`src/rtl/display_scanout.sv`:
```
// Raster scan-out engine: h/v timing, linear frame-buffer addressing,
// and delay-matched pixel/strobe output stream.
module display_scanout #(
  parameter int H_ACTIVE   = 640,
  parameter int H_FP       = 16,
  parameter int H_SYNC     = 64,
  parameter int H_BP       = 80,
  parameter int V_ACTIVE   = 400,
  parameter int V_FP       = 3,
  parameter int V_SYNC     = 4,
  parameter int V_BP       = 13,
  parameter int RD_LATENCY = 1
) (
  input  logic        clk,
  input  logic        rst_n,
  input  logic        en,
  input  logic        fb_ready,
  output logic [17:0] fb_rd_addr,
  input  logic [3:0]  fb_rd_data,
  output logic [3:0]  pix_data,
  output logic        pix_de,
  output logic        hsync,
  output logic        vsync,
  output logic        frame_start,
  output logic        underrun
);

  localparam int H_TOTAL = H_ACTIVE + H_FP + H_SYNC + H_BP;
  localparam int V_TOTAL = V_ACTIVE + V_FP + V_SYNC + V_BP;
  localparam int HW = $clog2(H_TOTAL);
  localparam int VW = $clog2(V_TOTAL);
  localparam int HS_BEG = H_ACTIVE + H_FP;
  localparam int HS_END = H_ACTIVE + H_FP + H_SYNC;
  localparam int VS_BEG = V_ACTIVE + V_FP;
  localparam int VS_END = V_ACTIVE + V_FP + V_SYNC;
  localparam int NS = RD_LATENCY + 1;

  localparam logic [0:0] S_IDLE = 1'b0;
  localparam logic [0:0] S_RUN  = 1'b1;

  logic [0:0]         state_q, state_d;
  logic [HW-1:0]      h_q, h_d;
  logic [VW-1:0]      v_q, v_d;
  logic [17:0]        addr_q, addr_d;
  logic [17:0]        rd_addr_q, rd_addr_d;
  logic [NS-1:0][3:0] stg_q, stg_d;
  logic [3:0]         pix_q, pix_d;
  logic               de_q, de_d;
  logic               hs_q, hs_d;
  logic               vs_q, vs_d;
  logic               fs_q, fs_d;
  logic               und_q, und_d;

  logic run, drop, active, hs_raw, vs_raw, first;
  logic h_wrap, v_wrap;

  always_comb begin
    run    = state_q == S_RUN;
    drop   = run && !fb_ready;
    active = run && int'(h_q) < H_ACTIVE
                 && int'(v_q) < V_ACTIVE;
    hs_raw = run && int'(h_q) >= HS_BEG
                 && int'(h_q) < HS_END;
    vs_raw = run && int'(v_q) >= VS_BEG
                 && int'(v_q) < VS_END;
    first  = run && h_q == '0 && v_q == '0;
    h_wrap = int'(h_q) == H_TOTAL - 1;
    v_wrap = int'(v_q) == V_TOTAL - 1;
  end

  always_comb begin
    state_d   = state_q;
    h_d       = h_q;
    v_d       = v_q;
    addr_d    = addr_q;
    rd_addr_d = rd_addr_q;
    und_d     = und_q;
    // stage layout {first, vs, hs, active}; last stage meets RAM data
    stg_d = {stg_q[NS-2:0],
             {first, vs_raw, hs_raw, active}};
    pix_d = stg_q[NS-1][0] ? fb_rd_data : 4'd0;
    de_d  = stg_q[NS-1][0];
    hs_d  = stg_q[NS-1][1];
    vs_d  = stg_q[NS-1][2];
    fs_d  = stg_q[NS-1][3];
    if (drop) begin
      state_d   = S_IDLE;
      h_d       = '0;
      v_d       = '0;
      addr_d    = '0;
      rd_addr_d = '0;
      und_d     = 1'b1;
      stg_d     = '0;
      pix_d     = 4'd0;
      de_d      = 1'b0;
      hs_d      = 1'b0;
      vs_d      = 1'b0;
      fs_d      = 1'b0;
    end else if (run) begin
      if (active) begin
        rd_addr_d = addr_q;
        addr_d    = addr_q + 18'd1;
      end
      if (h_wrap) begin
        h_d = '0;
        if (v_wrap) begin
          v_d    = '0;
          addr_d = '0;
          if (!en) state_d = S_IDLE;
        end else begin
          v_d = v_q + VW'(1);
        end
      end else begin
        h_d = h_q + HW'(1);
      end
    end else begin
      rd_addr_d = '0;
      if (en && fb_ready) state_d = S_RUN;
    end
  end

  always_ff @(posedge clk or negedge rst_n) begin
    if (!rst_n) begin
      state_q   <= S_IDLE;
      h_q       <= '0;
      v_q       <= '0;
      addr_q    <= '0;
      rd_addr_q <= '0;
      stg_q     <= '0;
      pix_q     <= 4'd0;
      de_q      <= 1'b0;
      hs_q      <= 1'b0;
      vs_q      <= 1'b0;
      fs_q      <= 1'b0;
      und_q     <= 1'b0;
    end else begin
      state_q   <= state_d;
      h_q       <= h_d;
      v_q       <= v_d;
      addr_q    <= addr_d;
      rd_addr_q <= rd_addr_d;
      stg_q     <= stg_d;
      pix_q     <= pix_d;
      de_q      <= de_d;
      hs_q      <= hs_d;
      vs_q      <= vs_d;
      fs_q      <= fs_d;
      und_q     <= und_d;
    end
  end

  assign fb_rd_addr  = rd_addr_q;
  assign pix_data    = pix_q;
  assign pix_de      = de_q;
  assign hsync       = hs_q;
  assign vsync       = vs_q;
  assign frame_start = fs_q;
  assign underrun    = und_q;

endmodule

```
`config.mk`:
```
export PLATFORM = ihp-sg13g2
export DESIGN_NAME = display_scanout
export DESIGN_NICKNAME = d
export VERILOG_FILES = /design/src/rtl/display_scanout.sv
export SDC_FILE = /design/constraint.sdc
export NUM_CORES = 1
export LEC_CHECK = 0
export ABC_AREA = 1
export BUFFER_PORTS_ARGS = -buffer_cell sg13g2_buf_4
export CAP_MARGIN = 25
export CORE_MARGIN = 24
export CORE_UTILIZATION = 45
export CTS_BUF_LIST = sg13g2_buf_8
export DETAILED_ROUTE_END_ITERATION = 8
export HOLD_SLACK_MARGIN = 0.15
export PLACE_DENSITY_LB_ADDON = 0.2
export SKIP_CTS_REPAIR_TIMING = 1
export SLEW_MARGIN = 25
export SYNTH_ARGS = -nofsm -noshare
export SYNTH_HDL_FRONTEND = slang
export SYNTH_SLANG_ARGS = --single-unit
```
`constraint.sdc`:
```
create_clock -name clk -period 3.2 [get_ports clk]
set_clock_uncertainty 0.2 [all_clocks]
set_input_delay 0.48 -clock clk [delete_from_list [all_inputs] [get_ports clk]]
set_output_delay 0.48 -clock clk [all_outputs]
set_load 0.02 [all_outputs]
```
Word level (Yosys, flattened, before mapping)
Index checks and enable logic that the tools add are counted.

word-level totals
  flip-flop bits (word level) = 73
  input bits = 8
  output and inout port bits = 27
  word-level logic and storage cells = 69

cells by class
  add/sub/neg operators = 3
  order comparisons = 6
  equality and inequality tests = 3
  multiplexer cells = 28
  reduce and logical (&&, ||, !) cells = 16

operator list
  operator                                                                  count
  18-bit two-way mux                                                        8
  9-bit two-way mux                                                         4
  10-bit two-way mux                                                        3
  10-bit less-than comparator (second input constant)                       2
  18-bit by 1-bit adder with 18-bit output (second input constant)          1
  9-bit less-than comparator (second input constant)                        2
  10-bit by 1-bit adder with 10-bit output (second input constant)          1
  10-bit by 9-bit equality test with 1-bit output (second input constant)   1
  10-bit greater-or-equal comparator (second input constant)                1
  1-bit logical AND                                                         10
  10-bit logical NOT                                                        1
  1-bit two-way mux                                                         10
  9-bit by 1-bit adder with 9-bit output (second input constant)            1
  9-bit by 8-bit equality test with 1-bit output (second input constant)    1
  9-bit greater-or-equal comparator (second input constant)                 1
  9-bit logical NOT                                                         1
  4-bit two-way mux                                                         2
  8-bit two-way mux                                                         1
  2-bit nonzero test                                                        2
  3-bit by 1-bit inequality test with 1-bit output (second input constant)  1
  2-bit AND reduction                                                       1
  1-bit logical NOT                                                         1

Depth between registers and ports, before layout
Gate-level depths: netlist of run 1.

  depth in word-level cells = 8
  mapped depth = 16
  gate-level depth less buffers = 16

Worst setup path before layout of run 1
Ideal clock, no wire load.

  path type = register to register
  from = register state_q, in the netlist run
  to = register addr_q[17]
  library setup time = 0.119 ns
  arrival time = 1.649 ns
  data required time = 2.881 ns
  setup slack = 1.232 ns
  cell stages (with the launch flop) = 13
  buffers on the path = 1
  clock period less this slack = 1.968 ns
  cells stage by stage = dfrbpq_1 buf_8 nand3_1 nor2_2 nand4_1 nor3_2 nand4_1 nor3_2 nand4_1 nor3_2 nand3_1 nor2b_1 nor2_2

on the way
  cells in the longest elaborated chain, start to end = 7
  elaborated cells between the ends (all ways) = 9
  classes of those cells = 5 x mux; 4 x reduce/logical

RTL lines
  element                 RTL line  source
  start, declared         41        logic [0:0] state_q, state_d;
  start signal, assigned  137       state_q <= state_d;
  1-bit logical AND       60        active = run && int'(h_q) < H_ACTIVE
  1-bit logical AND       61        && int'(v_q) < V_ACTIVE;
  18-bit two-way mux      100       if (active) begin
  18-bit two-way mux      106       if (v_wrap) begin
  18-bit two-way mux      104       if (h_wrap) begin
  18-bit two-way mux      99        end else if (run) begin
  18-bit two-way mux      86        if (drop) begin
  end signal, assigned    140       addr_q <= addr_d;
  end, declared           44        logic [17:0] addr_q, addr_d;

Parallel ways exist; a longest one is shown, timed or not. The select of a mux whose other input is x is not followed.
A chain may end at the register's enable or synchronous reset.

Final worst setup path of run 1
Same ends and word-level chain as after synthesis.

==> results of run 1 <==
-- sequential cells by signal, summed over array words and instances, names as in the netlist --
register and count:
addr_q 18, fb_rd_addr 18, frame_start 1, h_q 10, hsync 1, pix_data 4
pix_de 1, run 1, stg_q 8, underrun 1, v_q 9, vsync 1
-- cell usage after synthesis (all sizes together) --
| library cell | n | area [sq um] |
|---|---|---|
| buf | 7 | 67.1 |
| nand3 | 24 | 218 |
| a21o | 1 | 12.7 |
| nor3 | 12 | 131 |
| xnor2 | 4 | 58.1 |
| nand2 | 57 | 414 |
| nor2b | 10 | 90.7 |
| o21ai | 44 | 399 |
| nand4 | 6 | 65.3 |
| nor2 | 31 | 232 |
| a22oi | 2 | 21.7 |
| inv | 73 | 397 |
| nand2b | 1 | 9.07 |
| or2 | 1 | 9.07 |
| a21oi | 11 | 99.8 |
| and2 | 5 | 45.4 |
| dfrbpq | 73 | 3580 |
| nor4 | 7 | 76.2 |
-- worst reg2reg max path, stage delays in order (launching register included) --
cell and delay, ns:
dfrbpq_1 0.25, nand3_1 0.13, nor2_2 0.12, nand4_1 0.23
nor3_2 0.13, nand4_1 0.23, nor3_2 0.18, nand4_1 0.24
nor3_2 0.17, nand3_1 0.13, nor2b_1 0.11, nor2_2 0.05
-- logic make-up (layout without fill, tap and decap cells) --
kind of cell,count (synthesis),count (layout),synth area share (%)
XOR/XNOR,4,4,0.980
flip-flops,73,73,60.4
AND/OR/NAND/NOR,154,154,21.8
buffers and inverters,80,190,7.84
AO/OA/AOI/OAI,58,58,9.01
-- power by group --
part	internal [W]	switching [W]	total (W)
Combinational	0.0000563	0.0000768	0.000133
Sequential	0.00131	0.0000253	0.00133
Clock	0.000392	0.000245	0.000638
-- through the flow --
| step | util, % | instance area, sq um | worst slack [ns] | hold WS [ns] |
|---|---|---|---|---|
| 6_report | 60.1 | 7560 | 0.917 | 0.114 |
| 5_1_grt | 60.1 | 7560 | 0.629 | 0.151 |
| 4_1_cts | 55.2 | 6940 | 0.925 | 0.0552 |
| 3_5_place_dp | 51.7 | 6500 | 0.937 | 0.0478 |
| 3_3_place_gp | 51.7 | 6500 | 1.07 | 0.0479 |
| 2_1_floorplan | - | 5920 | 1.23 | 0.0464 |
-- layout make-up --
class	count	area, sq um	share of cell area [%]
clock buffer	17	401	5.30
clock inverter	7	38.1	0.504
inverter	73	397	5.26
multi-input combinational	216	1880	24.9
sequential	73	3580	47.3
timing repair buffer	93	1270	16.8
-- metal layers --
layer	up-vias	track usage [%]	routed length, um
Metal5	-	0	0
Metal4	0	0	137
Metal3	33	8.89	4650
Metal2	1211	12.8	5120
Metal1	1448	-	-
-- how the worst min path moves through the flow --
stage / from / endpoint / slack (ns) / cells after the start
after floorplan: stg_q[7]$_DFF_PN0_ / frame_start$_DFF_PN0_ / 0.05 / 1
after global placement: stg_q[1]$_DFF_PN0_ / stg_q[5]$_DFF_PN0_ / 0.05 / 1
after detailed placement: stg_q[5]$_DFF_PN0_ / hsync$_DFF_PN0_ / 0.05 / 1
after CTS: stg_q[5]$_DFF_PN0_ / hsync$_DFF_PN0_ / 0.06 / 1
after global routing: addr_q[11]$_DFFE_PN0P_ / fb_rd_addr[11]$_DFFE_PN0P_ / 0.15 / 2
final: fb_rd_addr[5]$_DFFE_PN0P_ / fb_rd_addr[5]$_DFFE_PN0P_ / 0.11 / 2
==> impl_metrics.sql, run 1 <==
INSERT INTO impl_metrics (metric_group, metric, value, unit) VALUES
('critical_path', 'startpoint', 'run$_DFF_PN0_', ''),
('critical_path', 'cp_slowest_cell', 'dfrbpq_1', ''),
('critical_path', 'critPathTopFamily', 'simple AND/OR/NAND/NOR gates', ''),
('synthesis', 'synth.yosys.seq_area_share', '60.4', '%'),
('synthesis', 'yosys_register_bits', '73', ''),
('die', 'core_area', '0.0126', 'sq mm'),
('critical_path', 'reg2reg_to', 'addr_q[17]$_DFFE_PN0P_', ''),
('finish', 'n_antenna_cell', '0', ''),
('timing', 'final.setup.tns', '0', 'ns'),
('run_status', 'status', 'finished, violations left', ''),
('cts', 'cts_tree', 'done', ''),
('die', 'horiz_die_dim', '163', 'um'),
('critical_path', 'cp_max_fo', '8', ''),
('critical_path', 'timing.critical_path.depth', '11', ''),
('timing', 'period_minus_slack', '2.28', 'ns'),
('timing', 'worstMarginPinSlew', '0.368', 'ns'),
('die', 'tap_cells', '0', ''),
('die', 'num_io_pins', '35', ''),
('critical_path', 'arrival', '2.19', 'ns'),
('critical_path', 'max_stage_delay', '0.25', 'ns'),
('global_route', 'global_route.usage.total', '5.31', '%'),
('critical_path', 'worstSetupEndpointType', 'register', ''),
('placement', 'hpwl', '7090', 'um'),
('run_status', 'failed_checks', 'max-fanout violations', ''),
('synthesis', 'summed_instance_area_of_the_synthesized_netlist', '0.00592', 'sq mm'),
('detailed_routing', 'viasPerCell', '5.62', ''),
('finish', 'stdcell_count', '479', ''),
('worst_hold_path', 'worstHoldPathType', 'reg -> reg', ''),
('die', 'initial_core_util', '47.1', '%'),
('cts', 'cts_made_buffers', '17', ''),
('flow_run', 'cap_violations', '0', ''),
('detailed_routing', 'antenna_violating_nets_post_route', '0', ''),
('power', 'power.density', '278', 'mW/mm^2'),
('placement', 'routabilityCongestion', '0.512', ''),
('finish', 'num-nets-final', '482', ''),
('global_route', 'grt_pass1_wl', '15900', 'um'),
('finish', 'nFillCells', '652', ''),
('global_route', 'initial_antenna_violation_count', '0', ''),
('critical_path', 'timing.critical_path.cells', 'nand3_1 -> nor2_2 -> nand4_1 -> nor3_2 -> nand4_1 -> nor3_2 -> nand4_1 -> nor3_2 -> nand3_1 -> nor2b_1 -> nor2_2', ''),
('power', 'report.power.total', '0.00210', 'W'),
('timing', 'finalHoldViolations', '0', ''),
('timing', 'rsz_0062_raised_after_global_routing', 'no', ''),
('detailed_routing', 'vias', '2692', ''),
('global_route', 'grt-ovfl-total', '0', ''),
('cts', 'clock_transition_at_the_registers_of_the_reported_paths', '0.03', 'ns'),
('global_route', 'grt_pass1_vias', '2691', ''),
('timing', 'report.final.slew_viol_count', '0', ''),
('power', 'leakagePower', '367', 'nW'),
('cts', 'clkLatencyLatePin', '0.22', 'ns'),
('synthesis', 'syn_nets', '377', ''),
('critical_path', 'critical_register_to_register_path_startpoint', 'run$_DFF_PN0_', ''),
('synthesis', 'synth-warning-count', '1', ''),
('critical_path', 'crit_type', 'reg -> reg', ''),
('detailed_routing', 'drt_pre_antenna_iters', '4', ''),
('detailed_routing', 'initialDrtViolationCount', '109', ''),
('finish', 'area.growth.synth_to_final', '27.7', '%'),
('critical_path', 'cp.buffers_inverters', '0', ''),
('timing', 'drv_fanout', '1', ''),
('die', 'die_h', '163', 'um'),
('detailed_routing', 'drt_drc_violations_left', '0', ''),
('critical_path', 'ff2ff_path_depth', '11', ''),
('synthesis', 'synth_cell_types', '21', ''),
('timing', 'slew_headroom', '85.3', '%'),
('cts', 'root_buffer', 'buf_8', ''),
('synthesis', 'post_synth_inst_count', '369', ''),
('critical_path', 'cp_data_required_time', '3.11', 'ns'),
('detailed_routing', 'wire_length_per_cell_after_detailed_routing', '20.7', 'um'),
('synthesis', 'synth.avg_cell_area', '16.0', 'sq um'),
('cts', 'clock_path_buffers', '2', ''),
('timing', 'final.period_utilization', '71.4', '%'),
('critical_path', 'critical_path.startpoint_type', 'register', '');
Power figures use the tool's default switching activity.
==> inputs of run 2 (changes only) <==
==> constraint.sdc (replaced) <==
create_clock -name clk -period 1.99 [get_ports clk]
set_clock_uncertainty 0.2 [all_clocks]
set_input_delay 0.2985 -clock clk [delete_from_list [all_inputs] [get_ports clk]]
set_output_delay 0.2985 -clock clk [all_outputs]
set_load 0.02 [all_outputs]
==> run 2 against run 1 <==
  * The run ends with max-fanout violations, negative setup slack unresolved
  * Sequential share of layout area shrank 2.7 points
  * Total power is 63% higher
  * Maximum frequency up 13%
  * Routed wire length increased by 13%
  * Largest cell class unchanged
  * First-iteration DRC count is 88% higher
  * Sequential power is 61% higher
  * Final area up 6.3%
  * Highest routed layer unchanged
  * Combinational power grew 92%
==> impl_metrics.sql, run 2 (synthesis results as in run 1) <==
INSERT INTO impl_metrics (metric_group, metric, value, unit) VALUES
('power', 'report.power.total', '0.00342', 'W'),
('timing', 'timing.final.ws_setup', '-0.0276', 'ns'),
('power', 'switching_pwr', '0.000575', 'W'),
('detailed_routing', 'vias', '2937', ''),
('global_route', 'metal3_global_route_usage', '8.95', '%'),
('run_status', 'status', 'finished, violations left', ''),
('detailed_routing', 'antenna_violating_nets_post_route', '0', ''),
('global_route', 'grt-ovfl-total', '0', ''),
('die', 'core_area', '0.0126', 'sq mm'),
('critical_path', 'crit_type', 'reg -> reg', ''),
('cts', 'clock_path_buffers', '2', ''),
('die', 'fp.dieArea', '0.0265', 'sq mm'),
('timing', 'rsz_0062_raised_after_global_routing', 'yes', ''),
('die', 'placement_rows', '29', ''),
('detailed_routing', 'initialDrtViolationCount', '205', ''),
('critical_path', 'cp_data_required_time', '1.90', 'ns'),
('power', 'cell_internal_pwr', '0.00285', 'W'),
('finish', 'n_antenna_cell', '0', ''),
('critical_path', 'cp_max_fo', '4', ''),
('worst_hold_path', 'worstHoldPathType', 'reg -> reg', ''),
('timing', 'report.final.slew_viol_count', '0', ''),
('power', 'flop_pwr_share', '62.5', '%'),
('finish', 'ff_latch_area', '0.00359', 'sq mm'),
('finish', 'area.growth.synth_to_final', '35.7', '%'),
('finish', 'drive_gt1_share', '14.6', '%'),
('global_route', 'global_route.usage.total', '5.41', '%'),
('power', 'switching_share', '16.8', '%'),
('global_route', 'top_usage_layer', 'Metal2', ''),
('timing', 'final.setup.tns', '-0.0276', 'ns'),
('cts', 'cts_num_sinks', '73', ''),
('cts', 'clkLatencyLatePin', '0.23', 'ns'),
('global_route', 'grt_pass1_wl', '16200', 'um'),
('placement', 'routabilityCongestion', '0.511', ''),
('finish', 'nFillCells', '636', ''),
('cts', 'htreeDepth', '4', ''),
('detailed_routing', 'viasPerCell', '5.65', ''),
('global_route', 'grt_use_metal2', '13.1', '%'),
('die', 'initial_core_util', '47.1', '%'),
('timing', 'drv_fanout', '1', ''),
('power', 'leakagePower', '341', 'nW'),
('die', 'die_h', '163', 'um'),
('die', 'horiz_die_dim', '163', 'um'),
('detailed_routing', 'drt_drc_violations_left', '0', ''),
('die', 'tap_cells', '0', ''),
('critical_path', 'worstSetupEndpointType', 'register', ''),
('cts', 'clock_transition_at_the_registers_of_the_reported_paths', '0.03', 'ns'),
('cts', 'root_buffer', 'buf_8', ''),
('cts', 'cts_tree', 'done', ''),
('detailed_routing', 'drt_pre_antenna_iters', '4', ''),
('detailed_routing', 'detail_route.wirelength', '11200', 'um'),
('timing', 'whs', '0.111', 'ns'),
('timing', 'final.period_utilization', '101', '%'),
('power', 'power.density', '426', 'mW/mm^2'),
('power', 'clockPowerShare', '30.1', '%'),
('timing', 'fmaxAchievable', '496', 'MHz'),
('global_route', 'initial_antenna_violation_count', '0', ''),
('finish', 'num-nets-final', '523', ''),
('critical_path', 'arrival', '1.92', 'ns'),
('placement', 'pre_cts_slack', '0.0687', 'ns'),
('run_status', 'failed_checks', 'max-fanout violations, negative setup slack', ''),
('global_route', 'grt_pass1_vias', '2672', ''),
('detailed_routing', 'wire_length_per_cell_after_detailed_routing', '21.6', 'um'),
('finish', 'multi_input_area', '0.00193', 'sq mm'),
('timing', 'period_minus_slack', '2.02', 'ns'),
('global_route', 'largest_net_degree_at_the_start_of_global_routing', '17', ''),
('placement', 'detailed_place.area', '0.00662', 'sq mm'),
('finish', 'finalInstanceArea', '0.00803', 'sq mm'),
('die', 'num_io_pins', '35', ''),
('finish', 'layout_common_cells', 'inv_1, dfrbpq_1, nand2_1', ''),
('flow_run', 'cap_violations', '0', ''),
('timing', 'finalHoldViolations', '0', ''),
('timing', 'worstMarginPinSlew', '0.453', 'ns'),
('finish', 'most_frequent_standard_cell_in_the_layout_excluding_fill_and_tap_cells', 'inv_1', ''),
('timing', 'report.final.setup_viol', '1', ''),
('power', 'power.combinational.fraction', '7.4', '%'),
('placement', 'hpwl', '7340', 'um'),
('power', 'power.ir.vdd_worst', '5.60', 'mV'),
('critical_path', 'critical_path.startpoint_type', 'register', ''),
('placement', 'place.port_buffers', '34', ''),
('cts', 'cts_made_buffers', '17', ''),
('timing', 'slew_headroom', '81.9', '%'),
('global_route', 'grt_metal4_use', '0', '%');
-- run 2: cell types whose count changed in the layout (fill, tap and decap cells not counted), moves of 3 or more --
cell	before	now
nand2_1	57	54
dfrbpq_2	0	5
dlygate4sd3_1	38	49
nand2_2	0	3
buf_1	21	48
dfrbpq_1	73	68
-- run 2: worst max-delay path, stage by stage, from the launching register on --
cell	delay, ns
dfrbpq_2	0.21
nand2_2	0.05
nand3_1	0.12
nor2_2	0.10
nand4_1	0.16
nor3_2	0.13
nand4_1	0.15
nor3_2	0.15
nand4_1	0.17
nor3_2	0.17
nand3_1	0.13
nor2b_2	0.11
nor2_2	0.04
-- run 2: per-layer routing --
layer   routed length (um)  part of all wire, %  vias to the layer above
Metal5                   0                    0                        -
Metal4                 650                  5.8                        0
Metal3                4820                   43                      100
Metal2                5760                   51                     1304
Metal1                   -                    -                     1533
-- run 2: final timing paths --
kind	from	to	slack, ns	depth (start not counted)
setup / recovery	h_q[9]$_DFFE_PN0P_	addr_q[17]$_DFFE_PN0P_	-0.03	12
hold / removal	fb_rd_addr[16]$_DFFE_PN0P_	fb_rd_addr[16]$_DFFE_PN0P_	0.11	2
setup reg to reg	h_q[9]$_DFFE_PN0P_	addr_q[17]$_DFFE_PN0P_	-0.03	12
hold reg to reg	fb_rd_addr[16]$_DFFE_PN0P_	fb_rd_addr[16]$_DFFE_PN0P_	0.11	2
max in group asynchronous	rst_n	stg_q[3]$_DFF_PN0_	0.62	4
min in group asynchronous	rst_n	fb_rd_addr[6]$_DFFE_PN0P_	0.44	2
-- run 2: power groups by stage --
| stage | clock network, W | logic, W | registers, W |
|---|---|---|---|
| detailed placement | 0 | 0.000201 | 0.00216 |
| global placement | 0 | 0.000197 | 0.00216 |
| CTS | 0.00104 | 0.000202 | 0.00214 |
| floorplan | 0 | 0.000122 | 0.00215 |
| global route | 0.00111 | 0.000284 | 0.00215 |
| finish | 0.00103 | 0.000255 | 0.00214 |
-- run 2: area by class of cell --
type	instances	area share, %
repair buffers	134	20.8
clock buffers	17	4.99
multi-input cells	216	24.1
flip-flops and latches	73	44.6
clock inverters	7	0.474
inverters	73	4.99
-- run 2: stage by stage --
stage / cells / utilization, %
floorplan: 369 / -
global placement: 433 / 52.7
detailed placement: 433 / 52.7
CTS: 457 / 56.2
global route: 520 / 63.9
finish: 520 / 63.9
